<file path="src/rtl/dma_xfer_sequencer_pkg.sv">
// Shared types and default sizes for the DMA transfer sequencer.
// The state, mode and transfer-type encodings used by the FSM and its decode logic.
package dma_xfer_sequencer_pkg;

  localparam int DMA_NCH    = 4;
  localparam int DMA_ADDR_W = 16;
  localparam int DMA_CNT_W  = 16;

  typedef enum logic [2:0] {SI, S0, S1, S2, S3, S4, SC} xfer_state_t;

  typedef enum logic [1:0] {
    DEMAND  = 2'b00,
    SINGLE  = 2'b01,
    BLOCK   = 2'b10,
    CASCADE = 2'b11
  } mode_t;

  // 2'b11 is an illegal type in the mode register and behaves as verify.
  typedef enum logic [1:0] {
    VERIFY  = 2'b00,
    WRITE   = 2'b01,
    READ    = 2'b10,
    ILLEGAL = 2'b11
  } xfer_t;

endpackage

</file>
<file path="src/rtl/dma_xfer_sequencer_if.sv">
// Arbiter, register-file and CPU bus signals of the DMA transfer sequencer.
// master = sequencer side, slave = surrounding arbiter/register file/bus side.
interface dma_xfer_sequencer_if
  import dma_xfer_sequencer_pkg::*;
#(
  parameter int ADDR_W = DMA_ADDR_W,
  parameter int CNT_W  = DMA_CNT_W,
  parameter int NCH    = DMA_NCH
);
  localparam int CH_W = $clog2(NCH);

  logic              req_valid;
  logic [CH_W-1:0]   req_ch;
  logic [1:0]        mode;
  logic [1:0]        xfer_type;
  logic              addr_dec;
  logic              autoinit;
  logic              dreq_active;
  logic [ADDR_W-1:0] cur_addr;
  logic [CNT_W-1:0]  cur_cnt;
  logic [ADDR_W-1:0] base_addr;
  logic [CNT_W-1:0]  base_cnt;
  logic              HLDA;
  logic              EOP_N_in;

  logic              HRQ;
  logic              dack_valid;
  logic [CH_W-1:0]   dack_ch;
  logic [ADDR_W-1:0] ADDR;
  logic              ADSTB;
  logic              MEMR_N;
  logic              MEMW_N;
  logic              IOR_N;
  logic              IOW_N;
  logic              EOP_N_out;
  logic              upd_en;
  logic [ADDR_W-1:0] upd_addr;
  logic [CNT_W-1:0]  upd_cnt;
  logic [NCH-1:0]    tc_set;
  logic [NCH-1:0]    mask_set;
  logic              busy;

  modport master (
    input  req_valid, req_ch, mode, xfer_type, addr_dec, autoinit, dreq_active,
           cur_addr, cur_cnt, base_addr, base_cnt, HLDA, EOP_N_in,
    output HRQ, dack_valid, dack_ch, ADDR, ADSTB, MEMR_N, MEMW_N, IOR_N, IOW_N,
           EOP_N_out, upd_en, upd_addr, upd_cnt, tc_set, mask_set, busy
  );

  modport slave (
    output req_valid, req_ch, mode, xfer_type, addr_dec, autoinit, dreq_active,
           cur_addr, cur_cnt, base_addr, base_cnt, HLDA, EOP_N_in,
    input  HRQ, dack_valid, dack_ch, ADDR, ADSTB, MEMR_N, MEMW_N, IOR_N, IOW_N,
           EOP_N_out, upd_en, upd_addr, upd_cnt, tc_set, mask_set, busy
  );

endinterface

</file>
<file path="src/rtl/dma_xfer_sequencer_addr_cnt_step.sv">
// Combinational next address/count for one transfer, with autoinit reload and TC detect.
// Zero latency; both address and count wrap modulo their width.
module dma_xfer_sequencer_addr_cnt_step #(
  parameter int ADDR_W = 16,
  parameter int CNT_W  = 16
) (
  input  logic [ADDR_W-1:0] addr_i,
  input  logic [CNT_W-1:0]  cnt_i,
  input  logic              dec_i,
  input  logic              reload_i,
  input  logic [ADDR_W-1:0] base_addr_i,
  input  logic [CNT_W-1:0]  base_cnt_i,
  output logic [ADDR_W-1:0] addr_o,
  output logic [CNT_W-1:0]  cnt_o,
  output logic              tc_o
);

  always_comb begin
    tc_o   = (cnt_i == '0);
    addr_o = dec_i ? (addr_i - ADDR_W'(1)) : (addr_i + ADDR_W'(1));
    cnt_o  = cnt_i - CNT_W'(1);
    if (reload_i) begin
      addr_o = base_addr_i;
      cnt_o  = base_cnt_i;
    end
  end

endmodule

</file>
<file path="src/rtl/dma_xfer_sequencer.sv">
// 8237-style transfer sequencer: HRQ/HLDA handshake, SI->S0->S1..S4 timing, write-back pulses.
// HRQ 1 clk after req_valid, ADSTB 1 clk after HLDA, 4 clk per transfer; HLDA low stalls in S0.
module dma_xfer_sequencer
  import dma_xfer_sequencer_pkg::*;
#(
  parameter int ADDR_W = DMA_ADDR_W,
  parameter int CNT_W  = DMA_CNT_W,
  parameter int NCH    = DMA_NCH
) (
  input  logic                   CLK,
  input  logic                   RESET_N,
  dma_xfer_sequencer_if.master   bus
);

  localparam int CH_W = $clog2(NCH);

  xfer_state_t     state_q, state_d;
  logic [CH_W-1:0] ch_q, ch_d;
  mode_t           mode_q, mode_d;
  xfer_t           type_q, type_d;
  logic            dec_q, dec_d;
  logic            auto_q, auto_d;
  logic            eop_q, eop_d;

  logic [ADDR_W-1:0] nxt_addr;
  logic [CNT_W-1:0]  nxt_cnt;
  logic              tc;
  logic              end_xfer;
  logic              rd_phase;
  logic              wr_phase;

  assign end_xfer = (state_q == S4) && (tc || eop_q);
  assign rd_phase = (state_q == S2) || (state_q == S3);
  assign wr_phase = (state_q == S3);

  dma_xfer_sequencer_addr_cnt_step #(
    .ADDR_W (ADDR_W),
    .CNT_W  (CNT_W)
  ) u_step (
    .addr_i      (bus.cur_addr),
    .cnt_i       (bus.cur_cnt),
    .dec_i       (dec_q),
    .reload_i    (end_xfer && auto_q),
    .base_addr_i (bus.base_addr),
    .base_cnt_i  (bus.base_cnt),
    .addr_o      (nxt_addr),
    .cnt_o       (nxt_cnt),
    .tc_o        (tc)
  );

  always_ff @(posedge CLK or negedge RESET_N) begin
    if (!RESET_N) begin
      state_q <= SI;
      ch_q    <= '0;
      mode_q  <= DEMAND;
      type_q  <= VERIFY;
      dec_q   <= 1'b0;
      auto_q  <= 1'b0;
      eop_q   <= 1'b0;
    end else begin
      state_q <= state_d;
      ch_q    <= ch_d;
      mode_q  <= mode_d;
      type_q  <= type_d;
      dec_q   <= dec_d;
      auto_q  <= auto_d;
      eop_q   <= eop_d;
    end
  end

  always_comb begin
    state_d = state_q;
    ch_d    = ch_q;
    mode_d  = mode_q;
    type_d  = type_q;
    dec_d   = dec_q;
    auto_d  = auto_q;
    eop_d   = eop_q;
    case (state_q)
      SI: begin
        eop_d = 1'b0;
        // Channel and mode are captured only here and frozen until the next SI.
        if (bus.req_valid) begin
          state_d = S0;
          ch_d    = bus.req_ch;
          mode_d  = mode_t'(bus.mode);
          type_d  = xfer_t'(bus.xfer_type);
          dec_d   = bus.addr_dec;
          auto_d  = bus.autoinit;
        end
      end
      S0: begin
        if (bus.HLDA) begin
          state_d = (mode_q == CASCADE) ? SC : S1;
        end else if (!bus.req_valid) begin
          state_d = SI;
        end
      end
      SC: if (!bus.dreq_active) state_d = SI;
      S1: state_d = S2;
      S2: begin
        state_d = S3;
        if (!bus.EOP_N_in) eop_d = 1'b1;
      end
      S3: begin
        state_d = S4;
        if (!bus.EOP_N_in) eop_d = 1'b1;
      end
      S4: begin
        if (end_xfer || !bus.HLDA) begin
          state_d = SI;
        end else begin
          case (mode_q)
            BLOCK:   state_d = S1;
            DEMAND:  state_d = bus.dreq_active ? S1 : SI;
            default: state_d = SI;
          endcase
        end
      end
      default: state_d = SI;
    endcase
  end

  always_comb begin
    bus.HRQ        = (state_q != SI);
    bus.busy       = (state_q != SI);
    bus.dack_valid = (state_q inside {S1, S2, S3, S4, SC});
    bus.dack_ch    = ch_q;
    bus.ADSTB      = (state_q == S1);
    bus.ADDR       = '0;
    bus.MEMR_N     = 1'b1;
    bus.MEMW_N     = 1'b1;
    bus.IOR_N      = 1'b1;
    bus.IOW_N      = 1'b1;
    bus.EOP_N_out  = 1'b1;
    bus.upd_en     = 1'b0;
    bus.upd_addr   = nxt_addr;
    bus.upd_cnt    = nxt_cnt;
    bus.tc_set     = '0;
    bus.mask_set   = '0;
    if (state_q inside {S1, S2, S3, S4}) bus.ADDR = bus.cur_addr;
    case (type_q)
      WRITE: begin
        bus.IOR_N  = !rd_phase;
        bus.MEMW_N = !wr_phase;
      end
      READ: begin
        bus.MEMR_N = !rd_phase;
        bus.IOW_N  = !wr_phase;
      end
      default: ;
    endcase
    if (state_q == S4) begin
      bus.upd_en = 1'b1;
      if (end_xfer) begin
        bus.EOP_N_out = 1'b0;
        if (tc) bus.tc_set[ch_q] = 1'b1;
        if (!auto_q) bus.mask_set[ch_q] = 1'b1;
      end
    end
  end

endmodule

</file>
<file path="src/flat_wrapper.sv">
// flat-port wrapper written by rule: the top's interface ports become plain ports
module dma_xfer_sequencer_flat import dma_xfer_sequencer_pkg::*;
#(
  parameter int ADDR_W = DMA_ADDR_W,
  parameter int CNT_W  = DMA_CNT_W,
  parameter int NCH    = DMA_NCH
)
  (CLK, RESET_N, bus_req_valid, bus_req_ch, bus_mode, bus_xfer_type, bus_addr_dec, bus_autoinit, bus_dreq_active, bus_cur_addr, bus_cur_cnt, bus_base_addr, bus_base_cnt, bus_HLDA, bus_EOP_N_in, bus_HRQ, bus_dack_valid, bus_dack_ch, bus_ADDR, bus_ADSTB, bus_MEMR_N, bus_MEMW_N, bus_IOR_N, bus_IOW_N, bus_EOP_N_out, bus_upd_en, bus_upd_addr, bus_upd_cnt, bus_tc_set, bus_mask_set, bus_busy);
  dma_xfer_sequencer_if #(.ADDR_W(ADDR_W), .CNT_W(CNT_W), .NCH(NCH)) bus_i ();
  input  logic CLK;
  input  logic RESET_N;
  input wire logic [$bits(bus_i.req_valid)-1:0] bus_req_valid;
  input wire logic [$bits(bus_i.req_ch)-1:0] bus_req_ch;
  input wire logic [$bits(bus_i.mode)-1:0] bus_mode;
  input wire logic [$bits(bus_i.xfer_type)-1:0] bus_xfer_type;
  input wire logic [$bits(bus_i.addr_dec)-1:0] bus_addr_dec;
  input wire logic [$bits(bus_i.autoinit)-1:0] bus_autoinit;
  input wire logic [$bits(bus_i.dreq_active)-1:0] bus_dreq_active;
  input wire logic [$bits(bus_i.cur_addr)-1:0] bus_cur_addr;
  input wire logic [$bits(bus_i.cur_cnt)-1:0] bus_cur_cnt;
  input wire logic [$bits(bus_i.base_addr)-1:0] bus_base_addr;
  input wire logic [$bits(bus_i.base_cnt)-1:0] bus_base_cnt;
  input wire logic [$bits(bus_i.HLDA)-1:0] bus_HLDA;
  input wire logic [$bits(bus_i.EOP_N_in)-1:0] bus_EOP_N_in;
  output wire logic [$bits(bus_i.HRQ)-1:0] bus_HRQ;
  output wire logic [$bits(bus_i.dack_valid)-1:0] bus_dack_valid;
  output wire logic [$bits(bus_i.dack_ch)-1:0] bus_dack_ch;
  output wire logic [$bits(bus_i.ADDR)-1:0] bus_ADDR;
  output wire logic [$bits(bus_i.ADSTB)-1:0] bus_ADSTB;
  output wire logic [$bits(bus_i.MEMR_N)-1:0] bus_MEMR_N;
  output wire logic [$bits(bus_i.MEMW_N)-1:0] bus_MEMW_N;
  output wire logic [$bits(bus_i.IOR_N)-1:0] bus_IOR_N;
  output wire logic [$bits(bus_i.IOW_N)-1:0] bus_IOW_N;
  output wire logic [$bits(bus_i.EOP_N_out)-1:0] bus_EOP_N_out;
  output wire logic [$bits(bus_i.upd_en)-1:0] bus_upd_en;
  output wire logic [$bits(bus_i.upd_addr)-1:0] bus_upd_addr;
  output wire logic [$bits(bus_i.upd_cnt)-1:0] bus_upd_cnt;
  output wire logic [$bits(bus_i.tc_set)-1:0] bus_tc_set;
  output wire logic [$bits(bus_i.mask_set)-1:0] bus_mask_set;
  output wire logic [$bits(bus_i.busy)-1:0] bus_busy;
  assign bus_i.req_valid = bus_req_valid;
  assign bus_i.req_ch = bus_req_ch;
  assign bus_i.mode = bus_mode;
  assign bus_i.xfer_type = bus_xfer_type;
  assign bus_i.addr_dec = bus_addr_dec;
  assign bus_i.autoinit = bus_autoinit;
  assign bus_i.dreq_active = bus_dreq_active;
  assign bus_i.cur_addr = bus_cur_addr;
  assign bus_i.cur_cnt = bus_cur_cnt;
  assign bus_i.base_addr = bus_base_addr;
  assign bus_i.base_cnt = bus_base_cnt;
  assign bus_i.HLDA = bus_HLDA;
  assign bus_i.EOP_N_in = bus_EOP_N_in;
  assign bus_HRQ = bus_i.HRQ;
  assign bus_dack_valid = bus_i.dack_valid;
  assign bus_dack_ch = bus_i.dack_ch;
  assign bus_ADDR = bus_i.ADDR;
  assign bus_ADSTB = bus_i.ADSTB;
  assign bus_MEMR_N = bus_i.MEMR_N;
  assign bus_MEMW_N = bus_i.MEMW_N;
  assign bus_IOR_N = bus_i.IOR_N;
  assign bus_IOW_N = bus_i.IOW_N;
  assign bus_EOP_N_out = bus_i.EOP_N_out;
  assign bus_upd_en = bus_i.upd_en;
  assign bus_upd_addr = bus_i.upd_addr;
  assign bus_upd_cnt = bus_i.upd_cnt;
  assign bus_tc_set = bus_i.tc_set;
  assign bus_mask_set = bus_i.mask_set;
  assign bus_busy = bus_i.busy;
  dma_xfer_sequencer #(.ADDR_W(ADDR_W), .CNT_W(CNT_W), .NCH(NCH)) u_core (.CLK(CLK), .RESET_N(RESET_N), .bus(bus_i));
endmodule
</file>
<file path="config.mk">
export PLATFORM = ihp-sg13g2
export DESIGN_NAME = dma_xfer_sequencer_flat
export DESIGN_NICKNAME = d
export VERILOG_FILES = /design/src/rtl/dma_xfer_sequencer_pkg.sv /design/src/rtl/dma_xfer_sequencer_if.sv /design/src/rtl/dma_xfer_sequencer_addr_cnt_step.sv /design/src/rtl/dma_xfer_sequencer.sv /design/src/flat_wrapper.sv
export SDC_FILE = /design/constraint.sdc
export NUM_CORES = 1
export LEC_CHECK = 0
export ABC_CLOCK_PERIOD_IN_PS = 3140
export BUFFER_PORTS_ARGS = -buffer_cell sg13g2_buf_2
export CORE_ASPECT_RATIO = 1.25
export CORE_UTILIZATION = 48
export CTS_BUF_LIST = sg13g2_buf_8
export CTS_CLUSTER_SIZE = 8
export DETAILED_ROUTE_END_ITERATION = 10
export PLACE_DENSITY = 0.87
export SYNTH_ARGS = -nofsm -noshare
export SYNTH_HDL_FRONTEND = slang
export SYNTH_SLANG_ARGS = --single-unit
</file>
<file path="constraint.sdc">
create_clock -name CLK -period 3.14 [get_ports CLK]
set_input_delay 0.628 -clock CLK [delete_from_list [all_inputs] [get_ports CLK]]
set_output_delay 0.628 -clock CLK [all_outputs]
set_load 0.02 [all_outputs]
</file>
### Yosys cells after proc, flatten, opt, wreduce, memory -nomap -nowiden

Cells that the tools add are included.

| storage, ports and cells | value |
|---|---|
| register bits after elaboration | 12 |
| input port bits | 78 |
| output and inout bits | 68 |

| cells by class | value |
|---|---|
| $add $sub $neg | 3 |
| magnitude comparators | 2 |
| eq/ne operators | 14 |
| muxes and demuxes | 30 |
| reduce and logical (&&, ||, !) cells | 20 |

Operator list:

| cell | count |
|---|---|
| $mux W16 | 4 |
| $sub A16 B1 Y16 const B | 2 |
| $mux W4 | 6 |
| $pmux W3 S7 | 1 |
| $mux W3 | 6 |
| $add A16 B1 Y16 const B | 1 |
| $logic_not A16 Y1 | 1 |
| $eq A3 B3 Y1 const B | 3 |
| $mux W1 | 9 |
| $eq A2 B2 Y1 const B | 3 |
| $eq A3 B2 Y1 const B | 2 |
| $ne A2 B2 Y1 const B | 3 |
| $pmux W3 S2 | 1 |
| $reduce_bool A5 Y1 | 1 |
| $reduce_and A2 Y1 | 2 |
| $reduce_bool A4 Y1 | 1 |
| $eq A3 B1 Y1 const B | 1 |
| $logic_and A1 B1 Y1 | 3 |
| $logic_not A1 Y1 | 3 |
| $logic_not A3 Y1 | 1 |
| $logic_or A1 B1 Y1 | 3 |
| $lt A2 B3 Y1 const B | 1 |
| $ne A3 B3 Y1 const B | 1 |
| $reduce_and A3 Y1 | 1 |
| 9 further kinds | 9 |

### Longest topological paths before layout

| logic depth | value |
|---|---|
| depth after elaboration | 7 |
| gate-level depth with buffers | 8 |

### Modules after synthesis

A second synthesis with hierarchy kept.

| unflattened totals | value |
|---|---|
| cells, all modules | 305 |
| area total of the unflattened synthesis | 3,525.1 sq um |

Modules (own cells, without submodules):

| module | times used | cells an instance | area an instance (sq um) |
|---|---|---|---|
| dma_xfer_sequencer_addr_cnt_step | 1 | 204 | 1,981.1 |
| dma_xfer_sequencer | 1 | 101 | 1,544.0 |

### Least setup slack after synthesis

OpenSTA, ideal clock, no wires.

| timing | value |
|---|---|
| path type | in2out |
| from | input bus_cur_cnt[0] |
| to | output bus_mask_set[0] |
| arrival time | 1.560 ns |
| data required time | 2.512 ns |
| setup slack | 0.952 ns |
| stages | 5 |
| path buffers | 0 |
| cell sequence | nor4_2 > and3_1 > a21o_1 > nand3_1 > nor3_1 |

| on the way | value |
|---|---|
| word-level cells in the longest chain between the ends | 5 |

RTL lines:

| element | line | text |
|---|---|---|
| start: declaration | flat_wrapper.sv:20 | `input wire logic [$bits(bus_i.cur_cnt)-1:0] bus_cur_cnt;` |
| $logic_not A16 Y1 | dma_xfer_sequencer_addr_cnt_step.sv:19 | `tc_o = (cnt_i == '0);` |
| $logic_or A1 B1 Y1 | dma_xfer_sequencer.sv:32 | `assign end_xfer = (state_q == S4) && (tc \|\| eop_q);` |
| $logic_and A1 B1 Y1 | dma_xfer_sequencer.sv:32 |  |
| $mux W4 | dma_xfer_sequencer.sv:155 | `if (end_xfer) begin` |
| $mux W4 | dma_xfer_sequencer.sv:153 | `if (state_q == S4) begin` |
| end: declaration | flat_wrapper.sv:39 | `output wire logic [$bits(bus_i.mask_set)-1:0] bus_mask_set;` |

Every way passes these cells.

### Final worst setup path

| timing | value |
|---|---|
| from | input bus_cur_cnt[0] |
| to | output bus_upd_cnt[10] |

| on the way | value |
|---|---|
| word-level cells in the longest chain between the ends | 5 |
| elaborated cells between the ends (all ways) | 6 |
| classes of those cells | add/sub (1); mux (1); reduce/logical (4) |

RTL lines:

| element | line | text |
|---|---|---|
| parallel branches: the longest is 4 deep, another holds $sub A16 B1 Y16 | -- |  |
| $mux W16 (*) | dma_xfer_sequencer_addr_cnt_step.sv:22 | `if (reload_i) begin` |
| end: declaration | flat_wrapper.sv:37 | `output wire logic [$bits(bus_i.upd_cnt)-1:0] bus_upd_cnt;` |

Every way passes the cells marked *.

==> metrics.txt <==
Leak Pwr=0.155 uW; type of the most critical hold path=reg -> reg; Vias=2355; critical path peak fanout=8; # Taps=0; routed wl Metal4=348 um; Total Wirelength=9820 um; Die Wd=110 um; PostCTS Resize Cnt=0; fmax=380 MHz; r2r startpoint=u_core.state_q[0]; nature of the critical path endpoint=primary output; min-delay src=u_core.eop_q; DR WL/cell=23.2 um; post-synthesis cell count=275; CTS max path bufs=2; grt total ovfl=0; CTS H-tree depth=1; Worst Skew=0.00128 ns; RSZ-0062 raised after global routing=false; kind of critical path=in -> out; hold slack=0.313 ns; status=finished, final reports clean; CP peak stage delay=0.23 ns; Net Sw Power=444 uW; Sink Count=12; Mapped Nets=353; hold depth=2; final net count=504; sequential area share after synthesis=0.175; number of global-route vias before repair=2171; Metal2 Wirelength=5530 um; Max Cap Viol=0; port buffer count=145; internal power=673 uW; pwr/cell area=237 mW/mm^2; Worst slew margin=0.836; # setup viols final=0; Primary FF master, synth=dfrbpq_1; Metal3 wire len=3940 um; die height=129 um; Clock Latency Late Sink=0.12 ns; Peak supply drop=3740 uV; Worst EP arrival=2.00 ns; Critical Path Stages=9; routability cong.=0.565; cell family with most CP delay=buffers and inverters; CP Cell Sequence=buf_2 -> nor4_2 -> and3_1 -> a21o_1 -> buf_1 -> buf_1 -> nand2_1 -> o21ai_1 -> buf_2; Worst-path clk slew=0.03 ns; Req. time, crit path=2.51 ns; initial core utilization=0.498; syn avg cell area=12.2 um^2; slowest CP cell=nor4_2; core footprint=0.00675 mm^2; commonest non-fill, non-tap cell in the layout=buf_2; first-pass GRT wire length=14200 um; setup TNS=0 ns; max-slew violation count=0; worst path buffer plus inverter count=4; clock group share of total power=0.092; sequential share of power=0.318; P&R area growth vs syn=40.0%; largest net degree at the start of global routing=9; filler cell count=358; # hold bufs at CTS=0; drt via density=5.55; Combinational Power Share=0.591; Worst Setup SP=bus_cur_cnt[0]; Tcrit/Tclk final=0.838; post-synth cell types=29; commonest non-fill, non-tap cells in the layout=buf_2 (145), nand2_1 (34), o21ai_1 (28); max-fanout violation count=0; Worst Setup Start Kind=input pin; Placed Cells=421; Num CTS Buffers=3; DP Wirelength=8630 um; Mapped Area=0.00336 mm^2; initial DRC count=179; ANT cells=0; Worst Max-Slew Pin Slew=0.411 ns; IO Pins=146; final hold violations=0; GRT Util Overall=0.0908; Syn. warnings=1; Root Buffer=buf_8; Net Sw Frac=0.397; fin util=0.697; CTS tree=built; share of post-route cells with drive strength above 1=0.361; DRC viols=0; Rows=24; Post-Layout Cell Count=424; die area=0.0141 mm^2; ANT nets after route=0; initial antenna violation count=0; reg2reg path depth=4; setup bufs post-CTS=0; minimum clock period after layout=2.63 ns; Seq cells post-synth=12; TritonRoute pass-1 iters=4
[metrics by stage]
| step | setup WS [ns] | power, uW | instance area, um^2 |
|---|---|---|---|
| floorplan | 0.952 | 775 | 3360 |
| global placement | 0.575 | 1000 | 4630 |
| detailed placement | 0.509 | 1020 | 4630 |
| CTS | 0.506 | 1120 | 4700 |
| global route | 0.356 | 1190 | 4700 |
| finish | 0.509 | 1120 | 4700 |
[logic make-up after synthesis]
family / count (synthesis) / synth area share
buffers and inverters: 24 / 0.0605
muxes: 22 / 0.119
DFF: 12 / 0.175
AOI/OAI and AO/OA: 50 / 0.144
and+or+nand+nor: 139 / 0.381
xor gates and xnor gates: 28 / 0.121
[worst min-delay path, cell delays in order (launching register included)]
cell	delay, ns
dfrbpq_1	0.17
inv_1	0.05
a21oi_1	0.05
[power by group through the flow]
stage          combinational [uW]  clock [uW]  sequential, uW
4_1_cts                       664         105             356
5_1_grt                       716         110             366
2_1_floorplan                 431           0             344
6_report                      660         103             355
3_5_place_dp                  661           0             357
3_3_place_gp                  649           0             354
[worst paths after layout]
check,to,slack [ns]
worst max-delay path,bus_upd_cnt[10],0.51
worst min-delay path,u_core.eop_q,0.31
worst max register to register,u_core.auto_q,1.94
worst min register to register,u_core.eop_q,0.31
max in group asynchronous,u_core.bus.dack_ch[0],2.16
min in group asynchronous,u_core.type_q[0],0.71
[synth_stat cells (all sizes together) (5+ instances only)]
master  instances  area share
or2             5       0.014
and2           18       0.049
nor2b           8       0.022
nand2          34       0.073
a21oi          13       0.035
o21ai          28       0.076
nor3           15       0.040
inv            11       0.018
dfrbpq         12        0.17
mux2           22        0.12
nand3          10       0.027
xnor2          23       0.099
nor4           10       0.045
nor2           20       0.043
xor2            5       0.022
buf            13       0.043
[metal layers]
metal	vias to the layer above	global-route usage	share of wire
Metal3	73	0.125	0.40
Metal2	1019	0.257	0.56
Metal4	0	0.00178	0.035
Metal1	1263	-	-
Metal5	-	0	0
[area by class of cell]
cell class / instances / area [um^2] / area share
Inverter: 11 / 59.9 / 0.0127
Multi-Input combinational cell: 239 / 2570 / 0.546
Timing Repair Buffer: 159 / 1420 / 0.301
Sequential cell: 12 / 588 / 0.125
Clock buffer: 3 / 70.8 / 0.0150
[state kept, by name, indices dropped and copies added (netlist names)]
register and cells:
u_core.type_q 2, u_core.eop_q 1, u_core.state_q 3, u_core.dec_q 1
u_core.auto_q 1, u_core.mode_q 2, u_core.bus.dack_ch 2
Note: power is estimated with default switching activity, not from simulation.
